[src/rtl/div_pkg.sv]
// Purpose : shared state encodings and special-case constants for the sequential divider.
// Latency : n/a (package only).
// Backpressure : n/a (package only).
//
// Contents: FSM state codes (S_IDLE..S_DONE) and wide constants that the divider
// slices down to its operand width for the divide-by-zero and overflow results.
package div_pkg;

   // FSM state codes
   localparam logic [2:0] S_IDLE  = 3'd0;
   localparam logic [2:0] S_PREP  = 3'd1;
   localparam logic [2:0] S_ITER  = 3'd2;
   localparam logic [2:0] S_FIXUP = 3'd3;
   localparam logic [2:0] S_DONE  = 3'd4;

   // Widest operand the constants below cover; the divider slices [L-1:0].
   localparam int DIV_MAX_W = 64;

   // Quotient returned on divide-by-zero (all ones at any width).
   localparam logic [DIV_MAX_W-1:0] DIV_ALL_ONES = '1;

   // Seed for the signed minimum (1 << (L-1)) at operand width L.
   localparam logic [DIV_MAX_W-1:0] DIV_ONE = 64'd1;

endpackage

[src/rtl/div_step.sv]
// Purpose : one restoring-division step (trial subtract, restore on borrow).
// Latency : combinational, zero cycles.
// Backpressure : none; pure function of its inputs.
//
// Ports:
//   rem_in  [L:0]   partial remainder with the next dividend bit already shifted in
//   divisor [L-1:0] divisor magnitude
//   rem_out [L:0]   next partial remainder
//   q_bit           quotient bit (1 when the subtraction did not borrow)
module div_step #(
   parameter int L = 16
) (
   input  logic [L:0]   rem_in,
   input  logic [L-1:0] divisor,
   output logic [L:0]   rem_out,
   output logic         q_bit
);

   logic         borrow;
   logic [L:0]   diff;

   // One extra bit on the left captures the borrow out of bit L.
   assign {borrow, diff} = {1'b0, rem_in} - {2'b00, divisor};

   assign q_bit   = ~borrow;
   assign rem_out = borrow ? rem_in : diff;

endmodule

[src/rtl/div_sequencer.sv]
// Purpose : multi-cycle signed/unsigned integer divider with RISC-V zero/overflow rules.
// Latency : RespValid rises on the (L+3)th edge counting the accept edge (3 with early-out).
// Backpressure : result is held in DONE until RespReady; ReqReady is high only in IDLE.
//
// Ports:
//   clk, rst_n                 clock, async active-low reset
//   ReqValid/ReqReady          request handshake; ReqSigned, A, B sampled on acceptance
//   RespValid/RespReady        response handshake; Quotient, Remainder, DivByZero held
//   Busy                       FSM is not idle
// Optional feature macro: DIV_EARLY_OUT_EN (divide-by-zero and overflow skip the
// iteration phase; results are identical, only latency changes).
module div_sequencer
   import div_pkg::*;
#(
   parameter int L  = 16,
   parameter int CW = $clog2(L+1)
) (
   input  logic         clk,
   input  logic         rst_n,
   input  logic         ReqValid,
   output logic         ReqReady,
   input  logic         ReqSigned,
   input  logic [L-1:0] A,
   input  logic [L-1:0] B,
   output logic         RespValid,
   input  logic         RespReady,
   output logic [L-1:0] Quotient,
   output logic [L-1:0] Remainder,
   output logic         DivByZero,
   output logic         Busy
);

   localparam logic [L-1:0] Q_ALL_ONES = DIV_ALL_ONES[L-1:0];
   localparam logic [L-1:0] S_MIN      = DIV_ONE[L-1:0] << (L-1);

   logic [2:0]    state;
   logic [L-1:0]  a_q, b_q;       // original operands, kept for the special cases
   logic          signed_q;
   logic [L-1:0]  dvd;            // dividend magnitude, shifted out MSB first
   logic [L-1:0]  dvs;            // divisor magnitude
   logic [L-1:0]  quo;            // quotient magnitude, shifted in LSB first
   logic [L:0]    pr;             // partial remainder
   logic [CW-1:0] cnt;
   logic          neg_q, neg_r, zero_f, ovf_f;
   logic          resp_vld, dbz;
   logic [L-1:0]  q_out, r_out;

   logic          sa, sb, prep_zero, prep_ovf;
   logic [L:0]    step_in, pr_next;
   logic          q_bit;
   logic [L-1:0]  q_fix, r_fix;
   logic          unused_pr_msb;

   assign sa        = signed_q & a_q[L-1];
   assign sb        = signed_q & b_q[L-1];
   assign prep_zero = (b_q == '0);
   assign prep_ovf  = signed_q && (a_q == S_MIN) && (b_q == Q_ALL_ONES);

   // The stored remainder is always below the divisor, so its MSB is zero and
   // only the low L bits feed the next shift.
   assign step_in       = {pr[L-1:0], dvd[L-1]};
   assign unused_pr_msb = pr[L];

   div_step #(.L(L)) u_step (
      .rem_in  (step_in),
      .divisor (dvs),
      .rem_out (pr_next),
      .q_bit   (q_bit)
   );

   assign q_fix = neg_q ? ('0 - quo)       : quo;
   assign r_fix = neg_r ? ('0 - pr[L-1:0]) : pr[L-1:0];

   always_ff @(posedge clk or negedge rst_n) begin
      if (!rst_n) begin
         state    <= S_IDLE;
         a_q      <= '0;
         b_q      <= '0;
         signed_q <= 1'b0;
         dvd      <= '0;
         dvs      <= '0;
         quo      <= '0;
         pr       <= '0;
         cnt      <= '0;
         neg_q    <= 1'b0;
         neg_r    <= 1'b0;
         zero_f   <= 1'b0;
         ovf_f    <= 1'b0;
         resp_vld <= 1'b0;
         dbz      <= 1'b0;
         q_out    <= '0;
         r_out    <= '0;
      end else begin
         case (state)
            S_IDLE: begin
               if (ReqValid) begin
                  a_q      <= A;
                  b_q      <= B;
                  signed_q <= ReqSigned;
                  state    <= S_PREP;
               end
            end
            S_PREP: begin
               dvd    <= sa ? ('0 - a_q) : a_q;
               dvs    <= sb ? ('0 - b_q) : b_q;
               neg_q  <= sa ^ sb;
               neg_r  <= sa;
               zero_f <= prep_zero;
               ovf_f  <= prep_ovf;
               pr     <= '0;
               quo    <= '0;
               cnt    <= CW'(L);
`ifdef DIV_EARLY_OUT_EN
               state  <= (prep_zero || prep_ovf) ? S_FIXUP : S_ITER;
`else
               state  <= S_ITER;
`endif
            end
            S_ITER: begin
               pr  <= pr_next;
               dvd <= {dvd[L-2:0], 1'b0};
               quo <= {quo[L-2:0], q_bit};
               cnt <= cnt - CW'(1);
               if (cnt == CW'(1)) state <= S_FIXUP;
            end
            S_FIXUP: begin
               if (zero_f) begin
                  q_out <= Q_ALL_ONES;
                  r_out <= a_q;
                  dbz   <= 1'b1;
               end else if (ovf_f) begin
                  q_out <= a_q;
                  r_out <= '0;
                  dbz   <= 1'b0;
               end else begin
                  q_out <= q_fix;
                  r_out <= r_fix;
                  dbz   <= 1'b0;
               end
               resp_vld <= 1'b1;
               state    <= S_DONE;
            end
            S_DONE: begin
               if (RespReady) begin
                  resp_vld <= 1'b0;
                  state    <= S_IDLE;
               end
            end
            default: state <= S_IDLE;
         endcase
      end
   end

   // Gated by rst_n so nothing is offered while reset is held.
   assign ReqReady  = rst_n && (state == S_IDLE);
   assign Busy      = (state != S_IDLE);
   assign RespValid = resp_vld;
   assign Quotient  = q_out;
   assign Remainder = r_out;
   assign DivByZero = dbz;

endmodule

[config.mk]
export PLATFORM = ihp-sg13g2
export DESIGN_NAME = div_sequencer
export DESIGN_NICKNAME = d
export VERILOG_FILES = /design/src/rtl/div_pkg.sv /design/src/rtl/div_step.sv /design/src/rtl/div_sequencer.sv
export SDC_FILE = /design/constraint.sdc
export NUM_CORES = 1
export LEC_CHECK = 0
export BUFFER_PORTS_ARGS = -buffer_cell sg13g2_buf_1
export CAP_MARGIN = 0
export CORE_AREA = 25 25 166 239
export CTS_CLUSTER_SIZE = 7
export DETAILED_ROUTE_END_ITERATION = 10
export DIE_AREA = 0 0 191 264
export PLACE_DENSITY = 0.7
export SYNTH_ARGS = -nofsm -noshare
export SYNTH_HDL_FRONTEND = slang
export SYNTH_SLANG_ARGS = --single-unit
export TNS_END_PERCENT = 100
[constraint.sdc]
create_clock -name clk -period 1.91 [get_ports clk]
set_input_delay 0.0955 -clock clk [delete_from_list [all_inputs] [get_ports clk]]
set_output_delay 0.0955 -clock clk [all_outputs]
set_load 0.02 [all_outputs]
Word-level counts from Yosys, hierarchy flattened
Cells that the tools add are included.
Operators by class
  multiplexer cells: 20
  bitwise operators: 4
  equality and inequality tests: 10
  add/sub/neg operators: 6
  reduce and logical (&&, ||, !) cells: 11
Operators by type and width (count)
  $mux W16: 9
  $pmux W16 S2: 3
  $sub A1 B16 Y16 const A: 4
  $eq A16 B16 Y1 const B: 2
  $sub A17 B16 Y18: 1
  $logic_not A16 Y1: 1
  $pmux W3 S5: 1
  $pmux W5 S2: 1
  $mux W3: 3
  $eq A3 B2 Y1 const B: 2
  $ne A2 B2 Y1 const B: 3
  $eq A5 B1 Y1 const B: 1
  $sub A5 B1 Y5 const B: 1
  $reduce_and A2 Y1: 2
  $reduce_bool A2 Y1: 2
  $eq A3 B1 Y1 const B: 1
  $eq A3 B3 Y1 const B: 1
  $logic_and A1 B1 Y1: 3
  $logic_not A3 Y1: 1
  $reduce_and A3 Y1: 1
  $reduce_bool A3 Y1: 1
  $and A1 B1 Y1: 2
  $mux W1: 2
  $pmux W1 S2: 1
  other kinds (2): 2
Storage, ports and cells
  output and inout port bits: 36
  register bits after elaboration: 143
  input port bits: 37

Depth between registers and ports, before layout
Gate-level depths: netlist (run 1).
  word-level depth: 4
  mapped depth: 15

By module
A second synthesis (run 1) with hierarchy kept.
Second synthesis, totals
  cell total of the unflattened synthesis: 893
  area, all modules: 14634.2 um^2
Modules (own cells, without submodules)
  div_sequencer: cells each 733, area an instance 12963.2 um^2, seq. area each 7005.4 um^2, instances 1
  div_step: cells each 160, area an instance 1671.0 um^2, seq. area each 0.0 um^2, instances 1

Least setup slack after synthesis (run 1)
OpenSTA, ideal clock, no wires.
  kind: register to register
  from: register pr[6]
  to: register pr[9]
  cell stages (with the launch flop): 14
  path slack: 0.365 ns
  arrival time: 1.423 ns
  setup time: 0.122 ns
  cells stage by stage: dfrbpq_1 > buf_8 > nand2b_1 > nand3_1 > nor4_2 > nand3b_1 > o21ai_1 > buf_2 > a21o_2 > nand2_2 > buf_8 > buf_16 > or4_1 > nand4_1
Between the ends
  longest elaborated chain between the ends: 3
RTL lines
  start: declaration: line div_sequencer.sv:42  | logic [L:0] pr;
  start signal: assignment: line div_sequencer.sv:120  | pr <= pr_next;
  $sub A17 B16 Y18: line div_step.sv:23  | assign {borrow, diff} = {1'b0, rem_in} - {2'b00, divisor};
  $mux W16: line div_step.sv:26  | assign rem_out = borrow ? rem_in : diff;
  $pmux W16 S2: line div_sequencer.sv:94  | case (state)
No other way between the ends.
A chain may end at the register's enable or synchronous reset.

Worst setup path in the final report (run 1)
  from: register pr[11]
  to: register pr[12]
Between the ends
  longest elaborated chain between the ends: 3
RTL lines (line)
  $sub A17 B16 Y18: div_step.sv:23
  $mux W16 (*): div_step.sv:26
  $pmux W16 S2 (*): div_sequencer.sv:94
Every way passes the cells marked *; elsewhere a longest branch is shown, timed or not.

==> results of run 1 <==
==> synthesized netlist by cell type (12+ instances only) <==
master	number
nand2_1	79
nor3_1	20
nand4_1	12
dfrbpq_1	143
inv_1	52
nand2b_1	22
xnor2_1	61
buf_1	64
nor2_1	50
nand3_1	19
o21ai_1	100
xor2_1	27
nor2b_1	15
a22oi_1	65
mux2_1	37
a21oi_1	35
==> flip-flops by register name (all words and copies together), names as in the netlist <==
register / count
DivByZero: 1
b_q: 16
zero_f: 1
neg_q: 1
dvs: 16
ovf_f: 1
dvd: 16
state: 3
Remainder: 16
cnt: 5
signed_q: 1
a_q: 16
RespValid: 1
neg_r: 1
pr: 16
quo: 16
Quotient: 16
==> cells by family (layout without fill, tap and decap cells) <==
kind of cell | count (synthesis) | in the layout | share of synthesized area, %
AND/OR/NAND/NOR | 271 | 271 | 16.5
AO/OA/AOI/OAI | 212 | 212 | 14.3
flip-flops | 143 | 143 | 47.7
buffers and inverters | 141 | 337 | 8.11
XOR/XNOR | 88 | 88 | 8.70
multiplexers | 38 | 38 | 4.71
==> how the worst max path moves through the flow <==
stage | start | to | cells after the start | slack (ns)
after floorplan | pr[6]$_DFFE_PN0P_ | pr[9]$_DFFE_PN0P_ | 13 | 0.36
after global placement | dvs[1]$_DFFE_PN0P_ | pr[9]$_DFFE_PN0P_ | 11 | 0.22
after detailed placement | dvs[1]$_DFFE_PN0P_ | pr[8]$_DFFE_PN0P_ | 11 | 0.15
after CTS | dvs[1]$_DFFE_PN0P_ | pr[8]$_DFFE_PN0P_ | 11 | 0.14
after global routing | pr[11]$_DFFE_PN0P_ | pr[12]$_DFFE_PN0P_ | 12 | 0.002
final | pr[11]$_DFFE_PN0P_ | pr[12]$_DFFE_PN0P_ | 12 | 0.16
==> worst max-delay path: cells and delay by family (launching register included) <==
kind / cells / cell delay (ns)
AOI/OAI and AO/OA: 4 / 0.38
buffers and inverters: 2 / 0.26
xor gates and xnor gates: 1 / 0.07
and+or+nand+nor: 5 / 0.68
DFF: 1 / 0.23
==> metal layers <==
layer / track usage, % / vias to the layer above / wire (µm)
Metal3: 11.0 / 200 / 11500
Metal2: 22.1 / 3167 / 17000
Metal4: 0.150 / 0 / 1150
Metal5: 0 / - / 0
Metal1: - / 3535 / -
==> area by class of cell <==
type	count	area (µm²)	area share [%]
Timing Repair Buffer	221	1940	11.2
Clock inverter	15	81.6	0.472
Multi-Input combinational cell	609	6500	37.5
Sequential cell	143	7010	40.5
Inverter	52	283	1.63
Clock buffer	49	1500	8.69
==> metrics by stage <==
stage	util, %	cell area, µm²
after global placement	51.0	15100
after CTS	58.2	17300
after floorplan	-	14700
after global routing	58.4	17300
after detailed placement	51.0	15100
final	58.4	17300
==> where the power goes <==
part           internal [µW]  switching (µW)
clock network           2500            1100
logic                   2210            2900
registers               5810             836
==> what timing repair did <==
item / in CTS / in global routing
endpoints found under the setup margin: 0 / 3
setup buffers: 0 / 4
resized for setup: 0 / 2
endpoints found under the hold margin: 36 / 0
hold buffers: 35 / 0
==> metrics.md, run 1 <==
| Metric | Value |
|---|---|
| Initial antenna violation count | `0` |
| Total Power | `15,400 µW` |
| Worst path cell trace | `nor2b_1 > a221oi_1 > nor3_1 > o21ai_1 > buf_1 > o21ai_1 > nor2b_2 > nand2_2 > buf_1 > nor2_1 > xnor2_1 > o21ai_1` |
| Synth area leader | `dfrbpq_1` |
| Number of buffers added on ports | `72` |
| RSZ-0062 raised after global routing | `no` |
| Filler instances | `1,567` |
| Netlist cell types | `39` |
| Critical-path cell with the highest stage delay | `dfrbpq_1` |
| CTS root buffer | `buf_8` |
| Later-pin clock latency in the skew report | `0.37 ns` |
| Largest net degree at the start of global routing | `17` |
| Crit. End Element | `flip-flop` |
| Core area | `29,700 µm²` |
| DRT iter0 DRCs | `384` |
| TNS Setup | `0 ns` |
| Die height | `264 µm` |
| DR DRC count | `0` |
| Pleak | `0.888 µW` |
| R2R depth | `12` |
| H-tree depth | `5` |
| Synth warn | `1` |
| Startpoint Class | `flip-flop` |
| CP most frequent cell | `o21ai_1` |
| Max cap viols | `0` |
| TritonRoute pass-1 iters | `4` |
| Post-DP HPWL | `22.3 mm` |
| Die width | `191 µm` |
| Initial Util | `49.5%` |
| DR vias/cell | `6.34` |
| Clk_skew | `0.00903 ns` |
| CTS buffer count | `49` |
| Post-layout min period | `1.75 ns` |
| Register area share after synthesis | `47.7%` |
| Area Overhead vs Synth | `17.9%` |
| Reg-to-Reg Start | `pr[11]$_DFFE_PN0P_` |
| Max Fclk | `0.570 GHz` |
| Vias in the first global route | `6,764` |
| Pins over their fanout limit | `1` |
| Placed insts | `986` |
| Ant. Diodes | `0` |
| Final Hold Slack | `0.0835 ns` |
| DR WL/cell | `27.3 µm` |
| R2R Setup Slk | `0.16 ns` |
| Setup Slack @ Placement | `0.145 ns` |
| Syn nets | `930` |
| Pwr Density | `887 nW/µm²` |
| CP Max Fanout | `8` |
| Failing checks | `fanout limit` |
| Final setup fails | `0` |
| Final WL | `29.7 mm` |
| Final worst slack | `0.156 ns` |
| Hold Path Class | `in -> async` |
| Slew @ Worst Pin | `0.359 ns` |
| CP required | `2.14 ns` |
| Most frequent cells in the layout | `buf_1, dfrbpq_1, o21ai_1` |
| Clock slew at reported path FFs | `0.03 ns` |
| Leading post-synthesis cells by cell area | `dfrbpq_1, o21ai_1, xnor2_1` |
| Post-synthesis cell area | `14,700 µm²` |
| GR Overflow Total | `0` |
| DIE AREA | `50,400 µm²` |
| CP Data Arrival Time | `1.99 ns` |
| Via Count | `6,902` |
| Top cell type's share of synthesized area | `47.7%` |
| Max Root-Sink Buffers | `3` |
| Layout Cells excl Fill | `1,089` |
| Most common cell after layout, fill and taps aside | `buf_1` |
| RD Place Congestion | `0.504` |
| Peak VDD IR | `18,900 µV` |
| RR Endpoint | `pr[12]$_DFFE_PN0P_` |
| WS Path Type | `reg -> reg` |
| First-pass GRT wire length | `46.4 mm` |
| Total GRT Usage | `7.99%` |
| Avg Inst Size Synth | `16.4 µm²` |
| Outcome | `finished with violations` |
| Final Cycle Share | `91.8%` |
| Worst rel slew slack | `85.7%` |
| Final-stage net count | `1,113` |
| Sink Count | `143` |
| CP peak stage delay | `0.23 ns` |
| Tapcell count | `0` |
| #FFs+latches synth | `143` |
| CTS tree | `built` |
| Syn Inst Count | `893` |
| Prevailing post-synth register cell | `dfrbpq_1` |
| Share of cells above drive strength 1 | `7.62%` |
| Slew Limit Fails | `0` |
| Cell row count | `56` |
| Hold Violations, Final | `0` |
| IO Pins | `73` |
| Post-DRT Antenna Nets | `0` |
Power figures use the tool's default switching activity.
==> inputs of run 2 (changes only) <==
- CORE_AREA: 25 25 166 239 -> 25 25 207 300
- DIE_AREA: 0 0 191 264 -> 0 0 232 325
- PLACE_DENSITY: 0.7 -> not set
==> run 2 against run 1 <==
  * The run still ends with fanout limit unresolved
  * Critical path depth down 3
  * Core utilization down 23 points
  * Sequential share of layout area about the same
  * Critical endpoint is now zero_f$_DFFE_PN0P_
  * Largest power group unchanged
  * Worst hold slack worse by 0.045 ns
  * Die area up 50%
  * Combinational power about the same
  * Sequential cell count unchanged
  * First-iteration DRC count up 11%
  * Fmax down 0.86%
  * Via count down 0.83%
  * Largest cell class unchanged
  * Highest routed layer unchanged
  * Clock power about the same
==> metrics.md, run 2 (synthesized netlist as in run 1, its figures left out) <==
| Metric | Value |
|---|---|
| Outcome | `finished with violations` |
| Failing checks | `fanout limit` |
| Uppermost layer routed | `Metal4` |
| CP Max Fanout | `5 (-3)` |
| H-tree depth | `5 (unchanged)` |
| Tapcell count | `0 (unchanged)` |
| First-pass GRT wire length | `46.6 mm (+0.39%)` |
| RD Place Congestion | `0.500 (-0.77%)` |
| Number of buffers added on ports | `72 (unchanged)` |
| Max Fclk | `0.565 GHz (-0.86%)` |
| Largest net degree at the start of global routing | `17 (unchanged)` |
| Die height | `325 µm (+23%)` |
| Final WL | `30.6 mm (+3.0%)` |
| Ant. Diodes | `0 (unchanged)` |
| Final Hold Slack | `0.0389 ns (-0.0446 ns)` |
| Core area | `49,400 µm² (+66%)` |
| Layout Cells excl Fill | `1,082 (-0.64%)` |
| Post-layout min period | `1.77 ns (+0.0152 ns)` |
| Slew Limit Fails | `0 (unchanged)` |
| Wire length on Metal2 | `17.9 mm (+4.9%)` |
| Metal4 WL | `1.39 mm (+21%)` |
| Max Root-Sink Buffers | `3 (unchanged)` |
| Initial Util | `29.7% (-20 points)` |
| Pwr Density | `887 nW/µm² (about the same)` |
| Max cap viols | `0 (unchanged)` |
| Startpoint Class | `flip-flop` |
| CTS tree | `built` |
| WS Path Type | `reg -> reg` |
| Finished Cell Area | `17,300 µm² (about the same)` |
| DR vias/cell | `6.33 (-0.18%)` |
| DIE AREA | `75,400 µm² (+50%)` |
| Initial antenna violation count | `0 (unchanged)` |
| Final Cycle Share | `92.6% (+0.79 points)` |
| Peak VDD IR | `17,000 µV (-10%)` |
| Crit. End Element | `flip-flop` |
| Total GRT Usage | `5.37% (-2.6 points)` |
| Vias in the first global route | `6,592 (-2.5%)` |
| Placed insts | `981 (-0.51%)` |
| Hold Violations, Final | `0 (unchanged)` |
| Worst rel slew slack | `82.2% (-3.4 points)` |
| Clk_skew | `0.0146 ns (+0.00561 ns)` |
| Setup Slack @ Placement | `0.151 ns (+0.00576 ns)` |
| Sink Count | `143 (unchanged)` |
| Via Count | `6,845 (-0.83%)` |
| Post-DRT Antenna Nets | `0 (unchanged)` |
| Die width | `232 µm (+21%)` |
| DR WL Metal3 | `11.3 mm (-1.6%)` |
| Pleak | `2.10 µW (+140%)` |
| CTS root buffer | `buf_8` |
| Clock slew at reported path FFs | `0.02 ns (about the same)` |
| Final worst slack | `0.141 ns (-0.0152 ns)` |
| DR WL/cell | `28.3 µm (+3.7%)` |
| Most frequent cells in the layout | `buf_1, dfrbpq_1, o21ai_1` |
| DR DRC count | `0 (unchanged)` |
| Cell row count | `72 (+29%)` |
| Placed Area | `15,100 µm² (-0.11%)` |
| TritonRoute pass-1 iters | `5 (+1)` |
| Share of cells above drive strength 1 | `7.95% (+0.33 points)` |
| Final-stage net count | `1,106 (-0.63%)` |
| Final setup fails | `0 (unchanged)` |
| Most common cell after layout, fill and taps aside | `buf_1` |
| CTS buffer count | `49 (unchanged)` |
| Later-pin clock latency in the skew report | `0.38 ns (about the same)` |
| DRT iter0 DRCs | `425 (+11%)` |
| Post-DP HPWL | `24.0 mm (+7.4%)` |
| CP required | `2.16 ns (+0.02 ns)` |
| CP Data Arrival Time | `2.02 ns (+0.03 ns)` |
| Area Overhead vs Synth | `17.8% (about the same)` |
| Finished Core Util | `35.0% (-23 points)` |
| Hold Path Class | `in -> async` |
| IO Pins | `73 (unchanged)` |
| Pins over their fanout limit | `1 (unchanged)` |
| GR Overflow Total | `0 (unchanged)` |
| Slew @ Worst Pin | `0.445 ns (+0.0860 ns)` |
-- run 2: critical path, cell delays in order (launching register included) --
cell	delay, ns
dfrbpq_1	0.22
or4_2	0.27
nor3_2	0.11
nor2b_2	0.14
nor2b_2	0.13
nand4_1	0.22
nor3_2	0.14
nand2b_2	0.09
nor4_1	0.21
a21o_1	0.13
-- run 2: repair_timing --
item | in CTS | in global routing
setup buffers | 0 | 2
hold endpoints to repair | 36 | 0
gates resized for setup | 0 | 3
hold buffers | 35 | 0
setup endpoints to repair | 0 | 8
-- run 2: path summary, 6_finish.rpt --
path,startpoint,end,slack [ns],cells past startpoint
min,rst_n,Quotient[3]$_DFFE_PN0P_,0.04,1
max reg2reg,b_q[2]$_DFFE_PN0P_,zero_f$_DFFE_PN0P_,0.14,9
max,b_q[2]$_DFFE_PN0P_,zero_f$_DFFE_PN0P_,0.14,9
max in group asynchronous,rst_n,a_q[15]$_DFFE_PN0P_,1.11,5
min in group clk,B[2],b_q[2]$_DFFE_PN0P_,0.27,3
min reg2reg,Remainder[2]$_DFFE_PN0P_,Remainder[2]$_DFFE_PN0P_,0.28,2
-- run 2: final cells by class --
type | count | area, µm²
clock inverter | 15 | 81.6
fill | 3188 | 32100
inverter | 52 | 283
clock buffer | 49 | 1500
timing repair buffer | 214 | 1930
sequential | 143 | 7010
multi-input combinational | 609 | 6490
-- run 2: metal layers --
metal   global-route usage (%)  up-vias
Metal2                    15.2     3142
Metal5                       0        -
Metal3                    7.02      183
Metal4                   0.188        0
Metal1                       -     3520
-- run 2: where the power goes --
part           internal (µW)  switching, µW
clock                   2500           1080
combinational           2210           2890
sequential              5810            838
-- run 2: per-stage QoR --
| step | total power, µW | TNS [ns] |
|---|---|---|
| 2_1_floorplan | 10500 | 0 |
| 3_3_place_gp | 11600 | 0 |
| 3_5_place_dp | 11700 | 0 |
| 4_1_cts | 15400 | 0 |
| 5_1_grt | 16200 | -0.00226 |
| 6_report | 15300 | 0 |
==> inputs of run 3 (changes only) <==
- CAP_MARGIN: 0 -> not set
- MAX_ROUTING_LAYER: not set -> Metal4
==> run 3 against run 2 <==
  * The run still ends with fanout limit unresolved
  * Setup slack better by 0.0087 ns
  * Core utilization about the same
  * Sequential power about the same
  * Final cell count about the same
  * Global-route usage up 2.1 points
==> metrics.md, run 3 (synthesized netlist as in run 1, its figures left out) <==
| Metric | Value |
|---|---|
| Outcome | `finished with violations` |
| Failing checks | `fanout limit` |
| Share of cells above drive strength 1 | `7.94% (about the same)` |
| Metal2 GRT Util | `15.1% (-0.029 points)` |
| Initial antenna violation count | `0 (unchanged)` |
| Final-stage net count | `1,107 (+0.090%)` |
| Worst rel slew slack | `82.8% (+0.60 points)` |
| Post-DRT Antenna Nets | `0 (unchanged)` |
| Ant. Diodes | `0 (unchanged)` |
| GRT busiest layer | `Metal2` |
| RD Place Congestion | `0.617 (+24%)` |
| CP Max Fanout | `6 (+1)` |
| GR Overflow Total | `0 (unchanged)` |
| Hold Path Class | `in -> reg` |
| Critical path's top delay family | `simple AND/OR/NAND/NOR gates` |
| R2R Setup Slk | `0.15 ns (about the same)` |
| Crit. End Element | `flip-flop` |
| Slew @ Worst Pin | `0.430 ns (-0.0150 ns)` |
| DR WL/cell | `28.3 µm (about the same)` |
| H-tree depth | `5 (unchanged)` |
| Clock slew at reported path FFs | `0.03 ns (about the same)` |
| Pwr Density | `886 nW/µm² (-0.12%)` |
| Hold Path Depth | `3` |
| Sink Count | `143 (unchanged)` |
| Cell row count | `72 (unchanged)` |
| Final setup fails | `0 (unchanged)` |
| Finished Core Util | `35.1% (about the same)` |
| Placed insts | `981 (unchanged)` |
| Hold Crit Start | `B[2]` |
| Routing usage on Metal3 | `7.02% (about the same)` |
| Total Power | `15,300 µW (about the same)` |
| Worst path cell trace | `nand2b_2 > nand3_1 > nor4_2 > nand3b_1 > o21ai_1 > buf_1 > a21oi_1 > xnor2_1 > nor2_1 > xnor2_1 > o21ai_1` |
| Startpoint Class | `flip-flop` |
| Pleak | `2.10 µW (about the same)` |
| DIE AREA | `75,400 µm² (unchanged)` |
| Area Overhead vs Synth | `17.9% (about the same)` |
| Post-layout min period | `1.76 ns (-0.00867 ns)` |
| Hold Path Sink | `b_q[2]$_DFFE_PN0P_` |
| Die height | `325 µm (unchanged)` |
| Post-DP HPWL | `24.0 mm (unchanged)` |
| Metal4 WL | `1.65 mm (+19%)` |
| Critical-path cell with the highest stage delay | `dfrbpq_1` |
| DR WL Metal3 | `11.3 mm (-0.66%)` |
| Max Root-Sink Buffers | `3 (unchanged)` |
| WS Path Type | `reg -> reg` |
| DR DRC count | `0 (unchanged)` |
| Wire length on Metal2 | `17.7 mm (-0.95%)` |
| Tapcell count | `0 (unchanged)` |
| Final Cycle Share | `92.2% (-0.45 points)` |
| CTS root buffer | `buf_8` |
| RR Endpoint | `pr[12]$_DFFE_PN0P_` |
| TritonRoute pass-1 iters | `4 (-1)` |
| Peak VDD IR | `17,000 µV (+0.16%)` |
| CTS buffer count | `49 (unchanged)` |
| R2R depth | `11 (+2)` |
| Core area | `49,400 µm² (unchanged)` |
| CP required | `2.14 ns (-0.02 ns)` |
| Total GRT Usage | `7.44% (+2.1 points)` |
| TNS Setup | `0 ns (unchanged)` |
| IO Pins | `73 (unchanged)` |
| Metal4 Use GR | `0.291% (+0.10 points)` |
| DRT iter0 DRCs | `423 (-0.47%)` |
| Later-pin clock latency in the skew report | `0.38 ns (about the same)` |
| Most common cell after layout, fill and taps aside | `buf_1` |
| CTS tree | `built` |
| Most frequent cells in the layout | `buf_1, dfrbpq_1, o21ai_1` |
| Pins over their fanout limit | `1 (unchanged)` |
| Layout Cells excl Fill | `1,083 (+0.092%)` |
| First-pass GRT wire length | `46.7 mm (+0.25%)` |
| Slew Limit Fails | `0 (unchanged)` |
| Buffer and inverter count on the worst path | `1 (+1)` |
| Hold Violations, Final | `0 (unchanged)` |
| Largest net degree at the start of global routing | `17 (unchanged)` |
| Via Count | `6,848 (+0.044%)` |
| Clk_skew | `0.0143 ns (-0.000349 ns)` |
| Max Fclk | `0.568 GHz (+0.49%)` |
| Max cap viols | `0 (unchanged)` |
| DR vias/cell | `6.32 (about the same)` |
| Reg-to-Reg Start | `pr[7]$_DFFE_PN0P_` |
| Vias in the first global route | `6,640 (+0.73%)` |
| Initial Util | `29.7% (unchanged)` |
| Die width | `232 µm (unchanged)` |
| Final Hold Slack | `0.271 ns (+0.232 ns)` |
| Number of buffers added on ports | `72 (unchanged)` |
| CP Data Arrival Time | `1.99 ns (-0.03 ns)` |
| CP peak stage delay | `0.24 ns (-0.03 ns)` |
| Final WL | `30.6 mm (about the same)` |
run 3: where the power goes:
group	internal (µW)	switching, µW
Sequential	5810	836
Clock	2500	1080
Combinational	2210	2890
run 3: worst max-delay path by stage:
stage	start	to	slack, ns	cells past startpoint
finish	pr[7]$_DFFE_PN0P_	pr[12]$_DFFE_PN0P_	0.15	11
global placement	b_q[2]$_DFFE_PN0P_	zero_f$_DFFE_PN0P_	0.18	9
detailed placement	pr[7]$_DFFE_PN0P_	pr[13]$_DFFE_PN0P_	0.15	12
floorplan	pr[6]$_DFFE_PN0P_	pr[9]$_DFFE_PN0P_	0.36	13
CTS	pr[1]$_DFFE_PN0P_	pr[13]$_DFFE_PN0P_	0.12	11
global route	a_q[2]$_DFFE_PN0P_	dvd[15]$_DFFE_PN0P_	-0.004	11
run 3: timing repair:
| action | 4_1_cts | 5_1_grt |
|---|---|---|
| resized for setup | 0 | 3 |
| setup endpoints to repair | 0 | 8 |
| setup buffers | 0 | 2 |
| hold endpoints to repair | 36 | 4 |
| hold buffers | 35 | 1 |
run 3: metal layers:
layer	vias to the layer above	share of wire [%]
Metal1	3523	-
Metal2	3119	58
Metal3	206	37
Metal4	0	5.4
Metal5	-	0
run 3: metrics by stage:
| stage | cell area [µm²] | worst slack, ns |
|---|---|---|
| finish | 17300 | 0.149 |
| global route | 17300 | -0.00405 |
| CTS | 17300 | 0.123 |
| detailed placement | 15100 | 0.151 |
| global placement | 15100 | 0.184 |
| floorplan | 14700 | 0.365 |
run 3: worst min-delay path, cell delays in order:
cell and delay, ns:
dlygate4sd3_1 0.34, buf_1 0.06, mux2_1 0.08
run 3: cell type report:
| cell class | count | area [µm²] |
|---|---|---|
| fillers | 3189 | 32100 |
| inverters | 52 | 283 |
| clock inverters | 15 | 81.6 |
| multi-input cells | 609 | 6490 |
| repair buffers | 215 | 1950 |
| clock buffers | 49 | 1500 |
| flip-flops and latches | 143 | 7010 |
